The PDK used here is ASAP7 with modified .lib files: the timing, capacitance and power values were changed, while the .lef, .gds and wire RC files are unchanged. All results below are for the modified .lib, and differ from what the original PDK gives.

[config.mk]
export PLATFORM = asap7
export DESIGN_NAME = bus_requester
export DESIGN_NICKNAME = d
export VERILOG_FILES = /design/src/rtl/bus_arb_pkg.sv /design/src/rtl/req_wait_timer.sv /design/src/rtl/bus_requester.sv
export SDC_FILE = /design/constraint.sdc
export NUM_CORES = 1
export LEC_CHECK = 0
export BUFFER_PORTS_ARGS = -buffer_cell BUFx2_ASAP7_75t_R
export CORE_UTILIZATION = 35
export CORNER = TC
export CTS_BUF_LIST = BUFx2_ASAP7_75t_R
export CTS_CLUSTER_DIAMETER = 30
export CTS_CLUSTER_SIZE = 14
export DETAILED_ROUTE_END_ITERATION = 12
export PLACE_DENSITY = 0.71
export SLEW_MARGIN = 20
export SYNTH_ARGS = -nofsm -noshare
export SYNTH_HDL_FRONTEND = slang
export SYNTH_SLANG_ARGS = --single-unit
export TC_NLDM_LIB_FILES = /design/modified/asap7sc7p5t_AO_RVT_TT_nldm_211120.lib /design/modified/asap7sc7p5t_INVBUF_RVT_TT_nldm_220122.lib /design/modified/asap7sc7p5t_OA_RVT_TT_nldm_211120.lib /design/modified/asap7sc7p5t_SIMPLE_RVT_TT_nldm_211120.lib /design/modified/asap7sc7p5t_SEQ_RVT_TT_nldm_220123.lib
[constraint.sdc]
# times in ps, capacitances in fF
create_clock -name clk -period 200 [get_ports clk]
set_input_delay 20 -clock clk [delete_from_list [all_inputs] [get_ports clk]]
set_output_delay 20 -clock clk [all_outputs]
set_load 1 [all_outputs]
[src/rtl/bus_arb_pkg.sv]
// ============================================================================
// Module      : bus_arb_pkg
// Description : Shared constants and requester state encoding for the
//               4-input fixed-priority bus arbiter and its requesters.
// Revision    : 1.0 - initial release
// ============================================================================
`default_nettype none

package bus_arb_pkg;

    localparam int NUM_REQ    = 4;
    localparam int BUS_DATA_W = 8;
    localparam int BUS_LEN_W  = 2;

    typedef enum logic [1:0] {
        S_IDLE    = 2'd0,
        S_REQUEST = 2'd1,
        S_XFER    = 2'd2,
        S_RELEASE = 2'd3
    } req_state_e;

endpackage

`default_nettype wire

[src/rtl/req_wait_timer.sv]
// ============================================================================
// Module      : req_wait_timer
// Description : Load/enable up-counter that raises tc_o once LIMIT cycles
//               have been counted; it then holds until reloaded.
// Revision    : 1.0 - initial release
// ============================================================================
`default_nettype none

module req_wait_timer #(
    parameter int LIMIT = 15,
    parameter int CNT_W = $clog2(LIMIT + 1)
) (
    input  logic clk,
    input  logic rst,
    input  logic load_i,
    input  logic en_i,
    output logic tc_o
);

    localparam logic [CNT_W-1:0] TC_VAL = CNT_W'(LIMIT - 1);

    logic [CNT_W-1:0] count_q;
    logic [CNT_W-1:0] count_d;

    // Count is zero during the first enabled cycle, so tc_o marks the LIMIT-th.
    assign tc_o = (count_q == TC_VAL);

    always_comb begin
        count_d = count_q;
        if (load_i) begin
            count_d = '0;
        end else if (en_i && !tc_o) begin
            count_d = count_q + 1'b1;
        end
    end

    always_ff @(posedge clk or posedge rst) begin
        if (rst) begin
            count_q <= '0;
        end else begin
            count_q <= count_d;
        end
    end

endmodule

`default_nettype wire

[src/rtl/bus_requester.sv]
// ============================================================================
// Module      : bus_requester
// Description : Per-master agent for the fixed-priority bus arbiter: accepts a
//               burst command, requests the bus, streams beats, then releases.
//               Define TIMEOUT_EN to abort requests left ungranted too long.
// Revision    : 1.0 - initial release
// ============================================================================
`default_nettype none

module bus_requester
    import bus_arb_pkg::*;
#(
    parameter int DATA_W       = BUS_DATA_W,
    parameter int LEN_W        = BUS_LEN_W,
    parameter int WAIT_TIMEOUT = 15
) (
    input  logic              clk,
    input  logic              rst,
    input  logic              cmd_valid,
    output logic              cmd_ready,
    input  logic [LEN_W-1:0]  cmd_len,
    input  logic              data_valid,
    output logic              data_ready,
    input  logic [DATA_W-1:0] data_in,
    output logic              req,
    input  logic              grant,
    output logic              bus_valid,
    output logic [DATA_W-1:0] bus_data,
    output logic              busy,
    output logic              timeout_err
);

    if (WAIT_TIMEOUT < 1) begin : g_bad_timeout
        $error("WAIT_TIMEOUT must be at least 1");
    end

    req_state_e       state_q;
    req_state_e       state_d;
    logic [LEN_W-1:0] len_q;
    logic [LEN_W-1:0] len_d;
    logic [LEN_W-1:0] beat_cnt_q;
    logic [LEN_W-1:0] beat_cnt_d;
    logic             req_q;
    logic             req_d;
    logic             beat;
    logic             timed_out;

`ifdef TIMEOUT_EN
    logic wait_tc;

    req_wait_timer #(
        .LIMIT (WAIT_TIMEOUT)
    ) u_wait_timer (
        .clk    (clk),
        .rst    (rst),
        .load_i (cmd_valid && (state_q == S_IDLE)),
        .en_i   (state_q == S_REQUEST),
        .tc_o   (wait_tc)
    );

    assign timed_out = (state_q == S_REQUEST) && wait_tc && !grant;
`else
    assign timed_out = 1'b0;
`endif

    // A beat is the client data passed straight through while we own the bus.
    assign beat        = (state_q == S_XFER) && grant && data_valid;
    assign cmd_ready   = (state_q == S_IDLE);
    assign data_ready  = beat;
    assign bus_valid   = beat;
    assign bus_data    = beat ? data_in : '0;
    assign busy        = (state_q != S_IDLE);
    assign req         = req_q;
    assign timeout_err = timed_out;

    always_comb begin
        state_d    = state_q;
        len_d      = len_q;
        beat_cnt_d = beat_cnt_q;
        case (state_q)
            S_IDLE: begin
                if (cmd_valid) begin
                    len_d      = cmd_len;
                    beat_cnt_d = '0;
                    state_d    = S_REQUEST;
                end
            end
            S_REQUEST: begin
                if (grant) begin
                    state_d = S_XFER;
                end else if (timed_out) begin
                    state_d = S_IDLE;
                end
            end
            S_XFER: begin
                if (beat) begin
                    if (beat_cnt_q == len_q) begin
                        state_d = S_RELEASE;
                    end else begin
                        beat_cnt_d = beat_cnt_q + 1'b1;
                    end
                end
            end
            S_RELEASE: begin
                state_d = S_IDLE;
            end
            default: begin
                state_d = S_IDLE;
            end
        endcase
        // req is registered from the next state so it drops during RELEASE.
        req_d = (state_d == S_REQUEST) || (state_d == S_XFER);
    end

    always_ff @(posedge clk or posedge rst) begin
        if (rst) begin
            state_q    <= S_IDLE;
            len_q      <= '0;
            beat_cnt_q <= '0;
            req_q      <= 1'b0;
        end else begin
            state_q    <= state_d;
            len_q      <= len_d;
            beat_cnt_q <= beat_cnt_d;
            req_q      <= req_d;
        end
    end

endmodule

`default_nettype wire

[asap7_excerpts/config.mk]
# From asap7/config.mk (excerpt)
# The design's config.mk overrides what is set with ?=.
export DONT_USE_CELLS          = *x1p*_ASAP7* *xp*_ASAP7*
export DONT_USE_CELLS          += SDF* ICG*
export IO_PLACER_H             ?= M4
export IO_PLACER_V             ?= M5
export MIN_ROUTING_LAYER       ?= M2
export MIN_CLK_ROUTING_LAYER   ?= M4
export MAX_ROUTING_LAYER       ?= M7
[asap7_excerpts/tech.lef]
# From asap7/lef/asap7_tech_1x_201209.lef (excerpt)
LAYER M2
  TYPE ROUTING ;
  DIRECTION HORIZONTAL ;
  WIDTH 0.018 ;
  PITCH 0.045 0.036 ;
END M2
LAYER M3
  TYPE ROUTING ;
  DIRECTION VERTICAL ;
  PITCH 0.036 ;
  WIDTH 0.018 ;
END M3
LAYER M4
  TYPE ROUTING ;
  DIRECTION HORIZONTAL ;
  PITCH 0.048 ;
  WIDTH 0.024 ;
END M4
LAYER M5
  TYPE ROUTING ;
  DIRECTION VERTICAL ;
  PITCH 0.048 ;
  WIDTH 0.024 ;
END M5
LAYER M6
  TYPE ROUTING ;
  DIRECTION HORIZONTAL ;
  PITCH 0.064 ;
  WIDTH 0.032 ;
END M6
LAYER M7
  TYPE ROUTING ;
  DIRECTION VERTICAL ;
  PITCH 0.064 ;
  WIDTH 0.032 ;
  TYPE ROUTING ;
  DIRECTION VERTICAL ;
END M7
# From asap7/lef/asap7sc7p5t_28_R_1x_220121a.lef (excerpt)
SITE asap7sc7p5t
  CLASS CORE ;
  SIZE 0.054 BY 0.270 ;
END asap7sc7p5t
[asap7_excerpts/setRC.tcl]
# From asap7/setRC.tcl (excerpt)
# Resistance in kohm and capacitance in fF, per um of wire. Final timing uses extracted values instead.
set_layer_rc -layer M2 -resistance 4.62311E-02 -capacitance 1.84542E-01
set_layer_rc -layer M3 -resistance 3.63251E-02 -capacitance 1.53955E-01
set_layer_rc -layer M4 -resistance 2.03083E-02 -capacitance 1.89434E-01
set_layer_rc -layer M5 -resistance 1.93005E-02 -capacitance 1.71593E-01
set_layer_rc -layer M6 -resistance 1.18619E-02 -capacitance 1.76146E-01
set_layer_rc -layer M7 -resistance 1.25311E-02 -capacitance 1.47030E-01
set_wire_rc -signal -resistance 3.23151E-02 -capacitance 1.73323E-01
set_wire_rc -clock -resistance 5.13971E-02 -capacitance 1.44549E-01
[asap7_excerpts/modified/cells.lib]
/* modified .lib: these are not the original PDK's values */
/* An excerpt, not the whole library; the values are the modified ones that the flow read. Cells:
   for some kinds of gate, the type with the most total area after synthesis of the first run. Some
   cells of the worst setup path after synthesis of the first run are included. Delay tables are
   given for some arcs of that path, cut to the rows and columns near its slews and loads. Of an
   arc's conditions, only those that set its delay on the path are kept. Further tables are
   examples, with their first few index points only. All files have the units and conditions of the
   first. Everything else is left out. */
/* /design/modified/asap7sc7p5t_AO_RVT_TT_nldm_211120.lib (modified) */
library (asap7sc7p5t_AO_RVT_TT_nldm_211120) {
  delay_model : table_lookup;
  capacitive_load_unit (1,ff);
  leakage_power_unit : "1pW";
  time_unit : "1ps";
  voltage_unit : "1V";
  nom_voltage : 0.7;
  lu_table_template (delay_template_7x7_x1) {
    variable_1 : input_net_transition;
    variable_2 : total_output_net_capacitance;
  }
  cell (AOI221x1_ASAP7_75t_R) {
    area : 0.20412;
    leakage_power () {
      value : 57.0617;
    }
    pin (Y) {
      direction : output;
      function : "(!A1 * !B1 * !C) + (!A1 * !B2 * !C) + (!A2 * !B1 * !C) + (!A2 * !B2 * !C)";
      max_capacitance : 46.08;
      timing () {
        related_pin : "A1";
        timing_sense : negative_unate;
        timing_type : combinational;
        cell_rise (delay_template_7x7_x1) {
          index_1 ("5, 10, 20");
          index_2 ("0.72, 1.44, 2.88");
          values ( \
            "8.62839, 11.2161, 16.3281", \
            "9.42218, 12.0313, 17.1644", \
            "10.7651, 13.3878, 18.5512" \
          );
        }
      }
    }
    pin (A1) {
      direction : input;
      capacitance : 0.749935;
    }
    pin (A2) {
      direction : input;
      capacitance : 0.710143;
    }
    pin (B1) {
      direction : input;
      capacitance : 0.749666;
    }
    pin (B2) {
      direction : input;
      capacitance : 0.714939;
    }
    pin (C) {
      direction : input;
      capacitance : 0.738866;
    }
  }
}
/* /design/modified/asap7sc7p5t_INVBUF_RVT_TT_nldm_220122.lib (modified) */
library (asap7sc7p5t_INVBUF_RVT_TT_nldm_211120) {
  lu_table_template (delay_template_7x7_x1) {
    variable_1 : input_net_transition;
    variable_2 : total_output_net_capacitance;
  }
  cell (BUFx2_ASAP7_75t_R) {
    area : 0.0729;
    leakage_power () {
      value : 102.319;
    }
    pin (Y) {
      direction : output;
      function : "A";
      max_capacitance : 92.16;
      timing () {
        related_pin : "A";
        timing_sense : positive_unate;
        timing_type : combinational;
        cell_rise (delay_template_7x7_x1) {
          index_1 ("5, 10, 20");
          index_2 ("1.44, 2.88");
          values ( \
            "16.2821, 19.47", \
            "17.9913, 21.1121", \
            "21.0973, 24.2392" \
          );
        }
      }
    }
    pin (A) {
      direction : input;
      capacitance : 0.454137;
    }
  }
  cell (INVx1_ASAP7_75t_R) {
    area : 0.04374;
    leakage_power () {
      value : 29.1605;
    }
    pin (Y) {
      direction : output;
      function : "!A";
      max_capacitance : 46.08;
      timing () {
        related_pin : "A";
        timing_sense : negative_unate;
        timing_type : combinational;
        cell_rise (delay_template_7x7_x1) {
          index_1 ("5, 10, 20");
          index_2 ("0.72, 1.44");
          values ( \
            "6.42365, 9.15236", \
            "8.0904, 10.8028", \
            "10.7817, 14.1998" \
          );
        }
      }
    }
    pin (A) {
      direction : input;
      capacitance : 0.582732;
    }
  }
}
/* /design/modified/asap7sc7p5t_OA_RVT_TT_nldm_211120.lib (modified) */
library (asap7sc7p5t_OA_RVT_TT_nldm_211120) {
  lu_table_template (delay_template_7x7_x1) {
    variable_1 : input_net_transition;
    variable_2 : total_output_net_capacitance;
  }
  cell (OA21x2_ASAP7_75t_R) {
    area : 0.10206;
    leakage_power () {
      value : 92.4674;
    }
    pin (Y) {
      direction : output;
      function : "(A1 * B) + (A2 * B)";
      max_capacitance : 92.16;
      timing () {
        related_pin : "A1";
        timing_sense : positive_unate;
        timing_type : combinational;
        cell_rise (delay_template_7x7_x1) {
          index_1 ("5, 10");
          index_2 ("1.44, 2.88");
          values ( \
            "15.5658, 18.2874", \
            "16.6882, 19.4079" \
          );
        }
      }
    }
    pin (A1) {
      direction : input;
      capacitance : 0.571325;
    }
    pin (A2) {
      direction : input;
      capacitance : 0.602438;
    }
    pin (B) {
      direction : input;
      capacitance : 0.589834;
    }
  }
}
/* /design/modified/asap7sc7p5t_SIMPLE_RVT_TT_nldm_211120.lib (modified) */
library (asap7sc7p5t_SIMPLE_RVT_TT_nldm_211120) {
  lu_table_template (delay_template_7x7_x1) {
    variable_1 : input_net_transition;
    variable_2 : total_output_net_capacitance;
  }
  power_lut_template (power_template_7x7_x1) {
    variable_1 : input_transition_time;
    variable_2 : total_output_net_capacitance;
  }
  cell (AND2x2_ASAP7_75t_R) {
    area : 0.08748;
    leakage_power () {
      value : 74.893;
    }
    pin (Y) {
      direction : output;
      function : "(A * B)";
      max_capacitance : 92.16;
      internal_power () {
        related_pin : "B";
        rise_power (power_template_7x7_x1) {
          index_1 ("5, 10");
          index_2 ("1.44, 2.88, 5.76");
          values ( \
            "0.154085, 0.161061, 0.168204", \
            "0.151109, 0.158008, 0.165315" \
          );
        }
      }
    }
    pin (A) {
      direction : input;
      capacitance : 0.45916;
    }
    pin (B) {
      direction : input;
      capacitance : 0.500006;
    }
  }
  cell (AND4x2_ASAP7_75t_R) {
    area : 0.11664;
    pin (Y) {
      direction : output;
      function : "(A * B * C * D)";
      max_capacitance : 92.16;
      timing () {
        related_pin : "D";
        timing_sense : positive_unate;
        timing_type : combinational;
        cell_rise (delay_template_7x7_x1) {
          index_1 ("10, 20");
          index_2 ("2.88, 5.76, 11.52");
          values ( \
            "39.0349, 46.241, 58.515", \
            "40.5293, 47.739, 59.9822" \
          );
        }
      }
    }
    pin (A) {
      direction : input;
      capacitance : 0.564397;
    }
    pin (B) {
      direction : input;
      capacitance : 0.523597;
    }
    pin (C) {
      direction : input;
      capacitance : 0.521249;
    }
    pin (D) {
      direction : input;
      capacitance : 0.537525;
    }
  }
  cell (NAND3x2_ASAP7_75t_R) {
    area : 0.2916;
    leakage_power () {
      value : 116.986;
    }
    pin (Y) {
      direction : output;
      function : "(!A) + (!B) + (!C)";
      max_capacitance : 92.16;
      timing () {
        related_pin : "C";
        timing_sense : negative_unate;
        timing_type : combinational;
        cell_rise (delay_template_7x7_x1) {
          index_1 ("5, 10, 20");
          index_2 ("1.44, 2.88, 5.76");
          values ( \
            "13.347, 16.1747, 21.6781", \
            "14.945, 17.8215, 23.4063", \
            "18.2956, 21.0467, 26.6471" \
          );
        }
        cell_fall (delay_template_7x7_x1) {
          index_1 ("10, 20, 40");
          index_2 ("2.88, 5.76");
          values ( \
            "11.5196, 15.2841", \
            "13.2561, 17.156", \
            "15.6633, 19.9545" \
          );
        }
      }
      internal_power () {
        related_pin : "C";
        rise_power (power_template_7x7_x1) {
          index_1 ("5, 10, 20");
          index_2 ("1.44, 2.88");
          values ( \
            "0.66398, 0.664066", \
            "0.655307, 0.657642", \
            "0.646223, 0.642276" \
          );
        }
      }
    }
    pin (A) {
      direction : input;
      capacitance : 2.90822;
    }
    pin (B) {
      direction : input;
      capacitance : 2.84281;
    }
    pin (C) {
      direction : input;
      capacitance : 2.62314;
    }
  }
  cell (OR3x1_ASAP7_75t_R) {
    area : 0.08748;
    leakage_power () {
      value : 39.5146;
    }
    pin (Y) {
      direction : output;
      function : "(A) + (B) + (C)";
      max_capacitance : 46.08;
      timing () {
        related_pin : "A";
        timing_sense : positive_unate;
        timing_type : combinational;
        cell_rise (delay_template_7x7_x1) {
          index_1 ("5, 10, 20");
          index_2 ("0.72, 1.44");
          values ( \
            "10.6438, 13.092", \
            "11.9843, 14.4279", \
            "14.2843, 16.7338" \
          );
        }
      }
    }
    pin (A) {
      direction : input;
      capacitance : 0.709811;
    }
    pin (B) {
      direction : input;
      capacitance : 0.663674;
    }
    pin (C) {
      direction : input;
      capacitance : 0.664018;
    }
  }
  cell (TIEHIx1_ASAP7_75t_R) {
    area : 0.04374;
    leakage_power () {
      value : 0.666393;
    }
    pin (H) {
      direction : output;
      function : "1";
    }
  }
  cell (XNOR2x1_ASAP7_75t_R) {
    area : 0.17496;
    leakage_power () {
      value : 157.997;
    }
    pin (Y) {
      direction : output;
      function : "(A * B) + (!A * !B)";
      max_capacitance : 46.08;
      timing () {
        related_pin : "A";
        timing_sense : positive_unate;
        timing_type : combinational;
        when : "B";
        cell_rise (delay_template_7x7_x1) {
          index_1 ("10, 20, 40");
          index_2 ("0.72, 1.44");
          values ( \
            "18.0222, 19.8299", \
            "20.7463, 22.5449", \
            "25.2807, 27.2187" \
          );
        }
      }
    }
    pin (A) {
      direction : input;
      capacitance : 1.58034;
    }
    pin (B) {
      direction : input;
      capacitance : 1.577;
    }
  }
}
/* /design/modified/asap7sc7p5t_SEQ_RVT_TT_nldm_220123.lib (modified) */
library (asap7sc7p5t_SEQ_RVT_TT_nldm_220123) {
  lu_table_template (delay_template_7x7) {
    variable_1 : input_net_transition;
    variable_2 : total_output_net_capacitance;
  }
  power_lut_template (passive_power_template_7x1) {
    variable_1 : input_transition_time;
  }
  cell (DFFASRHQNx1_ASAP7_75t_R) {
    area : 0.37908;
    leakage_power () {
      value : 176.019;
    }
    pin (QN) {
      direction : output;
      function : "IQN";
      max_capacitance : 46.08;
      timing () {
        related_pin : "CLK";
        timing_sense : non_unate;
        timing_type : rising_edge;
        cell_rise (delay_template_7x7) {
          index_1 ("5, 10");
          index_2 ("2.88, 5.76");
          values ( \
            "44.8511, 54.585", \
            "46.044, 55.7785" \
          );
        }
      }
    }
    pin (CLK) {
      direction : input;
      capacitance : 0.476786;
      internal_power () {
        when : "(!D * !RESETN * !SETN * !QN)";
        rise_power (passive_power_template_7x1) {
          index_1 ("5, 10");
          values ( \
            "0.221622, 0.21921" \
          );
        }
      }
    }
    pin (D) {
      direction : input;
      capacitance : 0.578529;
    }
    pin (RESETN) {
      direction : input;
      capacitance : 0.761984;
    }
    pin (SETN) {
      direction : input;
      capacitance : 1.11183;
    }
    ff (IQN,IQNN) {
      clear : "!SETN";
      clocked_on : "CLK";
      next_state : "!D";
      preset : "!RESETN";
    }
  }
}
The following results are with the modified .lib, not the original.
* Word-level counts from Yosys, hierarchy flattened
Index checks and enable logic that the tools add are counted.
** Storage, ports and cells
- Flip-flop bits (word level) :: 7
- Output and inout port bits :: 14
- Bits of input ports :: 15
- Logic and storage cells :: 32
** Cells by class
- Muxes and demuxes :: 10
- Reduce and logical (&&, ||, !) cells :: 8
- Equal/unequal tests :: 9
- Add/sub/neg operators :: 1
** Operators with widths (count)
- $mux 2 :: 7
- $mux 8 :: 1
- $pmux 2 s4 :: 1
- $eq 2x2->1 const B :: 3
- $ne 2x2->1 const B :: 3
- $eq 2x1->1 const B :: 2
- $pmux 2 s2 :: 1
- $reduce_and 4->1 :: 1
- $reduce_bool 2->1 :: 2
- $add 2x1->2 const B :: 1
- $eq 2x2->1 :: 1
- $logic_and 1x1->1 :: 2
- $logic_not 2->1 :: 1
- $reduce_and 2->1 :: 1
- $logic_or 1x1->1 :: 1

* Logic depth before layout (Yosys ltp)
Gate-level depths: netlist of the first run.
- Depth in word-level cells :: 7
- Mapped depth :: 4
- Mapped depth without buffers :: 4

* Worst setup path before layout of the first run
Ideal clock, no wire load.
- Path type :: reg2reg
- Start :: register beat_cnt_q[0]
- End :: register state_q[0]
- Buffers on the path :: 0
- Clock period less this slack :: 161.3 ps
- Slack :: 38.7 ps
- Stages on the path, launching flop included :: 5
- Arrival :: 143.9 ps
- Data required time :: 182.6 ps
- Library setup time :: 17.4 ps
- Cell sequence :: DFFASRHQNx1 XNOR2x1 AND4x2 NAND3x2 NAND3x2
** On the way
- Longest elaborated chain between the ends :: 4
** RTL lines
- start, declared :: line bus_requester.sv:41 : logic [LEN_W-1:0] beat_cnt_q;
- start signal, assigned :: line bus_requester.sv:124 : beat_cnt_q <= beat_cnt_d;
- $eq 2x2->1 :: line bus_requester.sv:97 : if (beat_cnt_q == len_q) begin
- $mux 2 :: line bus_requester.sv:97
- $mux 2 :: line bus_requester.sv:96 : if (beat) begin
- $pmux 2 s4 :: line bus_requester.sv:80 : case (state_q)
- via state_d[0] :: line bus_requester.sv:38 : req_state_e state_d;
- end signal, assigned :: line bus_requester.sv:122 : state_q <= state_d;
- end, declared :: line bus_requester.sv:37 : req_state_e state_q;
The timed path passes the listed nets, and every way through them passes these cells.
A chain may end at the register's enable or synchronous reset.

* Worst setup path in the final report of the first run
- Start :: register state_q[0]
- End :: output port bus_data[6]
** On the way
- Longest elaborated chain between the ends :: 4
** RTL lines
- $eq 2x2->1 :: line bus_requester.sv:67 : assign beat = (state_q == S_XFER) && grant && data_valid;
- $logic_and 1x1->1 (2 in series) :: line bus_requester.sv:67
- $mux 8 :: line bus_requester.sv:71 : assign bus_data = beat ? data_in : '0;
- end, declared :: line bus_requester.sv:28 : output logic [DATA_W-1:0] bus_data,
Every way passes these cells.

* Use of the excerpt's cells after synthesis of the first run
** Instances and area
- DFFASRHQNx1 :: count 7, area 2.654 um^2
- AND2x2 :: count 9, area 0.787 um^2
- NAND3x2 :: count 2, area 0.583 um^2
- XNOR2x1 :: count 2, area 0.350 um^2
- OA21x2 :: count 3, area 0.306 um^2
- INVx1 :: count 6, area 0.262 um^2
- AOI221x1 :: count 1, area 0.204 um^2
- OR3x1 :: count 2, area 0.175 um^2
- BUFx2 :: count 2, area 0.146 um^2
- AND4x2 :: count 1, area 0.117 um^2
- TIEHIx1 :: count 1, area 0.044 um^2
- types not in the excerpt (10) :: count 14, area 1.298 um^2
- all cells :: count 50, area 6.926 um^2

* Cell delays on the worst setup path before layout of the first run
Ideal clock, no wire load.
** Start of the path
- Path type :: reg2reg
- Clock arrival at the launching flip-flop :: 0.0 ps
** Arcs
- DFFASRHQNx1 :: arc CLK -> QN, transitions rise -> rise, input slew 0.0 ps, fanout 4, output load 3.93 fF, cell delay 47.2 ps
- XNOR2x1 :: arc A -> Y, transitions rise -> rise, input slew 33.1 ps, fanout 1, output load 0.54 fF, cell delay 23.2 ps
- AND4x2 :: arc D -> Y, transitions rise -> rise, input slew 16.2 ps, fanout 4, output load 4.49 fF, cell delay 44.0 ps
- NAND3x2 :: arc C -> Y, transitions rise -> fall, input slew 28.6 ps, fanout 2, output load 2.98 fF, cell delay 14.4 ps
- NAND3x2 :: arc C -> Y, transitions fall -> rise, input slew 15.2 ps, fanout 1, output load 0.58 fF, cell delay 15.0 ps
** End of the path
- Arrival :: 143.9 ps
- Data required time :: 182.6 ps
- Slack :: 38.7 ps

The following results are with the modified .lib, not the original.
==> results of run 1 <==
==> cell families (layout without fill, tap and decap cells) <==
logic type | count (synthesis) | in the layout | synth area share
xor+xnor | 2 | 2 | 0.05053
flops | 7 | 7 | 0.3832
buf+inv | 9 | 44 | 0.06737
compound gates | 8 | 8 | 0.1326
simple gates | 22 | 22 | 0.3537
other cells | 2 | 8 | 0.01263
==> registers in the layout, indices dropped and copies added (netlist names) <==
name        flops
beat_cnt_q      2
len_q           2
req             1
state_q         2
==> per-layer routing <==
layer	part of all wire	up-vias	wire (um)
M1	-	228	-
M2	0.40	287	57
M3	0.43	40	62
M4	0.11	12	16
M5	0.049	0	7
M6	0	0	0
M7	0	-	0
==> where the power goes <==
| group | switching, W | total (W) | internal [W] | leakage, nW |
|---|---|---|---|---|
| clock | 0.0000179 | 0.0000388 | 0.0000209 | 0.197 |
| sequential | 0.0000203 | 0.0000789 | 0.0000586 | 0.746 |
| combinational | 0.0000618 | 0.000140 | 0.0000786 | 4.35 |
==> path summary, 6_finish.rpt <==
check,end,depth (start not counted),from,slack (ps)
max,bus_data[6],5,state_q[0],7
min,len_q[1],2,cmd_len[1],5
max reg2reg,beat_cnt_q[1],5,state_q[0],29
min reg2reg,beat_cnt_q[1],1,beat_cnt_q[1],45
max in group asynchronous,req,3,rst,169
min in group asynchronous,beat_cnt_q[1],3,rst,17
==> metrics by stage <==
stage | instance area [um^2] | TNS [ps] | power [W] | instances
floorplan | 7.188 | 0 | 0.0001713 | 56
finish | 10.77 | 0 | 0.0002582 | 123
global placement | 9.944 | 0 | 0.0002026 | 113
global route | 10.77 | -0.2807 | 0.0002702 | 123
CTS | 10.48 | 0 | 0.0002522 | 120
detailed placement | 9.944 | 0 | 0.0002035 | 113
==> worst register-to-register path: cells and delay by family (launching register included) <==
kind                   cells  stage delay [ps]
AOI/OAI and AO/OA          2               35
and+or+nand+nor            2               57
DFF                        1               44
buffers and inverters      1               24
==> cells in the final DEF, fill, tap and decap left out, types with 2 or more instances in the layout <==
master | synthesis | routed
BUFx2 | 2 | 30
AND2x2 | 9 | 9
INVx3 | 0 | 2
BUFx3 | 0 | 5
TIEHIx1 | 1 | 7
NAND3x2 | 2 | 2
INVx1 | 6 | 5
NAND2x1 | 4 | 4
DFFASRHQNx1 | 7 | 7
AO21x1 | 2 | 2
INVx2 | 1 | 2
OA21x2 | 3 | 3
XNOR2x1 | 2 | 2
==> cell type report <==
cell class	instances	area, um^2
clock buffers	3	0.2187
well taps	32	0.9331
repair buffers	32	2.406
flip-flops and latches	7	2.654
fillers	115	8.121
tie cells	8	0.3499
multi-input cells	32	3.732
clock inverters	1	0.07290
inverters	7	0.3499
repair inverters	1	0.05832
==> what timing repair did <==
item	in CTS	in global routing
hold endpoints to repair	0	2
hold buffers	0	1
resized for setup	2	3
gates cloned	1	0
pin swaps	0	4
setup buffers	2	2
setup endpoints to repair	10	8
==> metrics.yaml, run 1 <==
outcome:
  status: "finished, final reports clean"
synth:
  ys_types: 21
  syn_inst: 50
  yosysWarnings: 1
  yosysSeqAreaShare: 0.3832
  synth_top_flop_cell: "DFFASRHQNx1"
  synth.cells.most_frequent: "AND2x2, DFFASRHQNx1, INVx1, NAND2x1, OA21x2"
  yosysTopAreaCell: "DFFASRHQNx1"
  syn_area_per_cell_um2: 0.1385
  synth_seq_cells: 7
  synth_area_leaders: "DFFASRHQNx1, AND2x2, NAND3x2"
  synthArstFlopShare: 1.000
  synth_area_um2: 6.926
  yosysTopAreaCellShare: 0.3832
  yosysMostFrequentCell: "AND2x2"
sta:
  rsz0062_at_grt: "yes"
  drv_slew: 0
  min_period_over_period: 0.9663
  finalHoldViolations: 0
  period_minus_slack_ps: 193.3
  slew_headroom: 0.7602
  fmaxAchievable_ghz: 5.174
  finalWorstSetupSlack_ps: 6.740
  hold_slack_ps: 4.663
  worst_slew_pin_slew_ps: 76.73
  setup_viol: 0
  fin_skew_ps: 2.015
layout:
  nNetsFinal: 107
  antenna_cells: 0
  final_util: 0.5702
  syn_to_final_growth_pct: 55.57
  final_layout_size_suffix_gt1_frac: 0.6374
die:
  initial_core_util: 0.3665
  die_h_um: 6.448
  rows: 16
  ios: 29
  die_x_um: 6.448
  core_um2: 18.90
  die_area_um2: 41.58
cts:
  cts_root_buf: "BUFx2"
  clockBufferDepth: 2
  numClockSinks: 7
  htreeDepth: 1
  clock_latency_ps: 36
  cts_tree: "done"
  cts_buffers: 3
  clk_pin_slew_worst_paths_ps: 17
worst_setup_path:
  worst_setup_path_end_kind: "primary output"
  critPathMaxStageDelay_ps: 43
  cp_common_cell: "INVx2"
  crit_path_top_delay_cell: "DFFASRHQNx1"
  critPathKind: "reg -> out"
  timing.critical_path.from_type: "flop"
  crit_buf_inv: 3
  crit_family: "simple AND/OR/NAND/NOR gates"
  path_max_fanout: 5
  critPathRequiredTime_ps: 180
  path_cells: "INVx2 -> OR3x2 -> INVx2 -> AND2x2 -> BUFx2"
  cp.arrival_ps: 173
routing:
  remaining_drc_errors: 0
  via_per_inst: 4.610
  wirelength_um: 144
  avgRoutedWirePerCell_um: 1.171
  antenna_left: 0
  vias: 567
  firstDrtPassIters: 2
  initialDrtViolationCount: 9
pwr:
  power_density_nw_per_um2: 23960
  power.static_leakage_nw: 5.297
  peakVddDrop_v: 0.004897
grt:
  grtUsagem4: 0.02424
  grt_pass1_wl_um: 245
  grt_use_m3: 0.08193
  m2_usage: 0.09736
  grt_overflow: 0
  busiest_layer: "M2"
  grt_start_max_net_pins: 8
  grt_pass1_vias: 562
  grt_use_total: 0.04708
placed_design:
  hpwlAfterDp_um: 119.6
  dp_slack_ps: 23.07
  gp_congestion: 0.4863
  port-buffer-count: 27
hold_path:
  hold_class: "in -> reg"
run:
  drv_cap: 0
(Power assumes the default switching activity.)
==> run 2: changes to the inputs <==
Clock period 200 ps to 190 ps, I/O delays scaled along.
The following results are with the modified .lib, not the original.
==> metrics.yaml, run 2 (synthesis gave the netlist of run 1 again) <==
cts:
  hold_buffers: 0  # unchanged
  clockBufferDepth: 2  # unchanged
  cts_tree: "done"
  clock_latency_ps: 35  # about the same
  clk_pin_slew_worst_paths_ps: 15  # -2 ps
  cts_root_buf: "BUFx2"
  htreeDepth: 1  # unchanged
  numClockSinks: 7  # unchanged
  cts_buffers: 3  # unchanged
sta:
  drv_slew: 0  # unchanged
  setup_viol: 0  # unchanged
  fmaxAchievable_ghz: 5.336
  finalHoldViolations: 0  # unchanged
  period_minus_slack_ps: 187.4
  tns_ps: 0  # unchanged
  slew_headroom: 0.7598  # about the same
  fin_skew_ps: 1.645  # -0.3702 ps
  min_period_over_period: 0.9863
  rsz0062_at_grt: "yes"
  worst_slew_pin_slew_ps: 76.85  # +0.1262 ps
  hold_slack_ps: 1.921  # -2.742 ps
layout:
  layout_commonest_cell: "BUFx2"
  final_cells: 122  # -0.81%
  final_util: 0.5702  # unchanged
  final_layout_size_suffix_gt1_frac: 0.6333  # -0.004029
  fin_area_um2: 10.77  # unchanged
  final_cell_mix: "BUFx2, AND2x2, BUFx3"
  nNetsFinal: 106  # -0.93%
  antenna_cells: 0  # unchanged
  fillCellCount: 117  # +1.7%
  largestRegisters: "beat_cnt_q x2, len_q x2, state_q x2"
  syn_to_final_growth_pct: 55.57  # unchanged
routing:
  via_per_inst: 4.648  # +0.82%
  firstDrtPassIters: 1  # -1
  vias: 567  # unchanged
  wirelength_um: 151  # +4.9%
  antenna_left: 0  # unchanged
  avgRoutedWirePerCell_um: 1.238  # +5.7%
  initialDrtViolationCount: 0  # -9
  remaining_drc_errors: 0  # unchanged
run:
  drv_cap: 0  # unchanged
worst_setup_path:
  r2r-end: "beat_cnt_q[1]"
  critPathKind: "reg -> out"
  cp.arrival_ps: 168  # -5 ps
  critPathMaxStageDelay_ps: 43  # about the same
  rr_startpoint: "state_q[0]"
  reg2reg_depth: 5  # unchanged
  path_cells: "INVx2 -> OR3x2 -> INVx3 -> AND2x2 -> BUFx2"
  crit_path_top_delay_cell: "DFFASRHQNx1"
  r2r_slack_ps: 18  # -11 ps
  critPathRequiredTime_ps: 171  # -9 ps
  path_max_fanout: 5  # unchanged
  timing.critical_path.from_type: "flop"
  worst_setup_path_end_kind: "primary output"
grt:
  grt_pass1_wl_um: 252  # +2.9%
  grt_pass1_vias: 572  # +1.8%
  grt_overflow: 0  # unchanged
  grt_use_total: 0.04790  # +0.0008278
  grt_start_max_net_pins: 8  # unchanged
pwr:
  peakVddDrop_v: 0.004779  # -2.4%
  power.static_leakage_nw: 5.472  # +3.3%
  power_density_nw_per_um2: 25440  # +6.2%
placed_design:
  gp_congestion: 0.4835  # -0.58%
  place_area_um2: 9.944  # unchanged
  hpwlAfterDp_um: 126.1  # +5.4%
  dp_cells: 113  # unchanged
  port-buffer-count: 27  # unchanged
hold_path:
  hold_class: "in -> async"
die:
  die_h_um: 6.448  # unchanged
  rows: 16  # unchanged
  initial_core_util: 0.3665  # unchanged
  core_um2: 18.90  # unchanged
  ios: 29  # unchanged
  die_area_um2: 41.58  # unchanged
  die_x_um: 6.448  # unchanged
outcome:
  status: "finished, final reports clean"
==> run 2: cell types whose count changed in the layout (fill, tap and decap cells not counted) <==
| cell | previous run | this run |
|---|---|---|
| BUFx2 | 30 | 26 |
| BUFx3 | 5 | 9 |
| INVx2 | 2 | 1 |
==> run 2: worst max-delay path by stage <==
stage	start	endpoint	slack, ps	depth (start not counted)
after CTS	state_q[0]	bus_data[0]	1	5
after floorplan	beat_cnt_q[0]	state_q[0]	29	4
after global routing	state_q[0]	bus_data[1]	-3	5
after detailed placement	state_q[0]	bus_data[0]	14	5
final	state_q[0]	bus_data[1]	3	5
after global placement	state_q[0]	bus_data[2]	17	5
==> run 2: layer usage <==
layer	track usage	vias to the layer above	wire length [um]
M1	-	224	-
M2	0.09412	293	60
M3	0.09035	39	66
M4	0.03030	11	17
M5	0.02174	0	7
M6	0	0	0
M7	0	-	0
==> run 2: layout make-up <==
type / instances / area [um^2] / share of cell area
clock buffers: 4 / 0.2916 / 0.02706
flip-flops and latches: 7 / 2.654 / 0.2463
inverters: 7 / 0.3499 / 0.03248
multi-input cells: 32 / 3.732 / 0.3464
tie cells: 8 / 0.3499 / 0.03248
repair inverters: 1 / 0.07290 / 0.006766
repair buffers: 31 / 2.391 / 0.2219
well taps: 32 / 0.9331 / 0.08660
==> run 2: through the flow <==
| stage | setup slack [ps] | total power, W |
|---|---|---|
| global placement | 17.47 | 0.0002132 |
| detailed placement | 14.32 | 0.0002147 |
| finish | 2.595 | 0.0002741 |
| floorplan | 28.72 | 0.0001803 |
| global route | -2.866 | 0.0002860 |
| CTS | 1.220 | 0.0002693 |
==> run 2: timing repair <==
item | in CTS | in global routing
pin swaps | 1 | 1
endpoints found under the hold margin | 0 | 0
setup endpoints to repair | 10 | 8
setup buffers | 3 | 1
resized for setup | 3 | 7
gates cloned | 1 | 0
==> run 2: worst max-delay path, delay by kind of cell, from the launching register on <==
| kind | cells | cell delay, ps |
|---|---|---|
| AND/OR/NAND/NOR | 2 | 51 |
| flip-flops | 1 | 43 |
| buffers and inverters | 3 | 38 |
==> run 2: report_power, final <==
group	total (W)	internal, W	switching (W)
Clock	0.0000422	0.0000257	0.0000165
Combinational	0.000149	0.0000832	0.0000655
Sequential	0.0000832	0.0000618	0.0000214
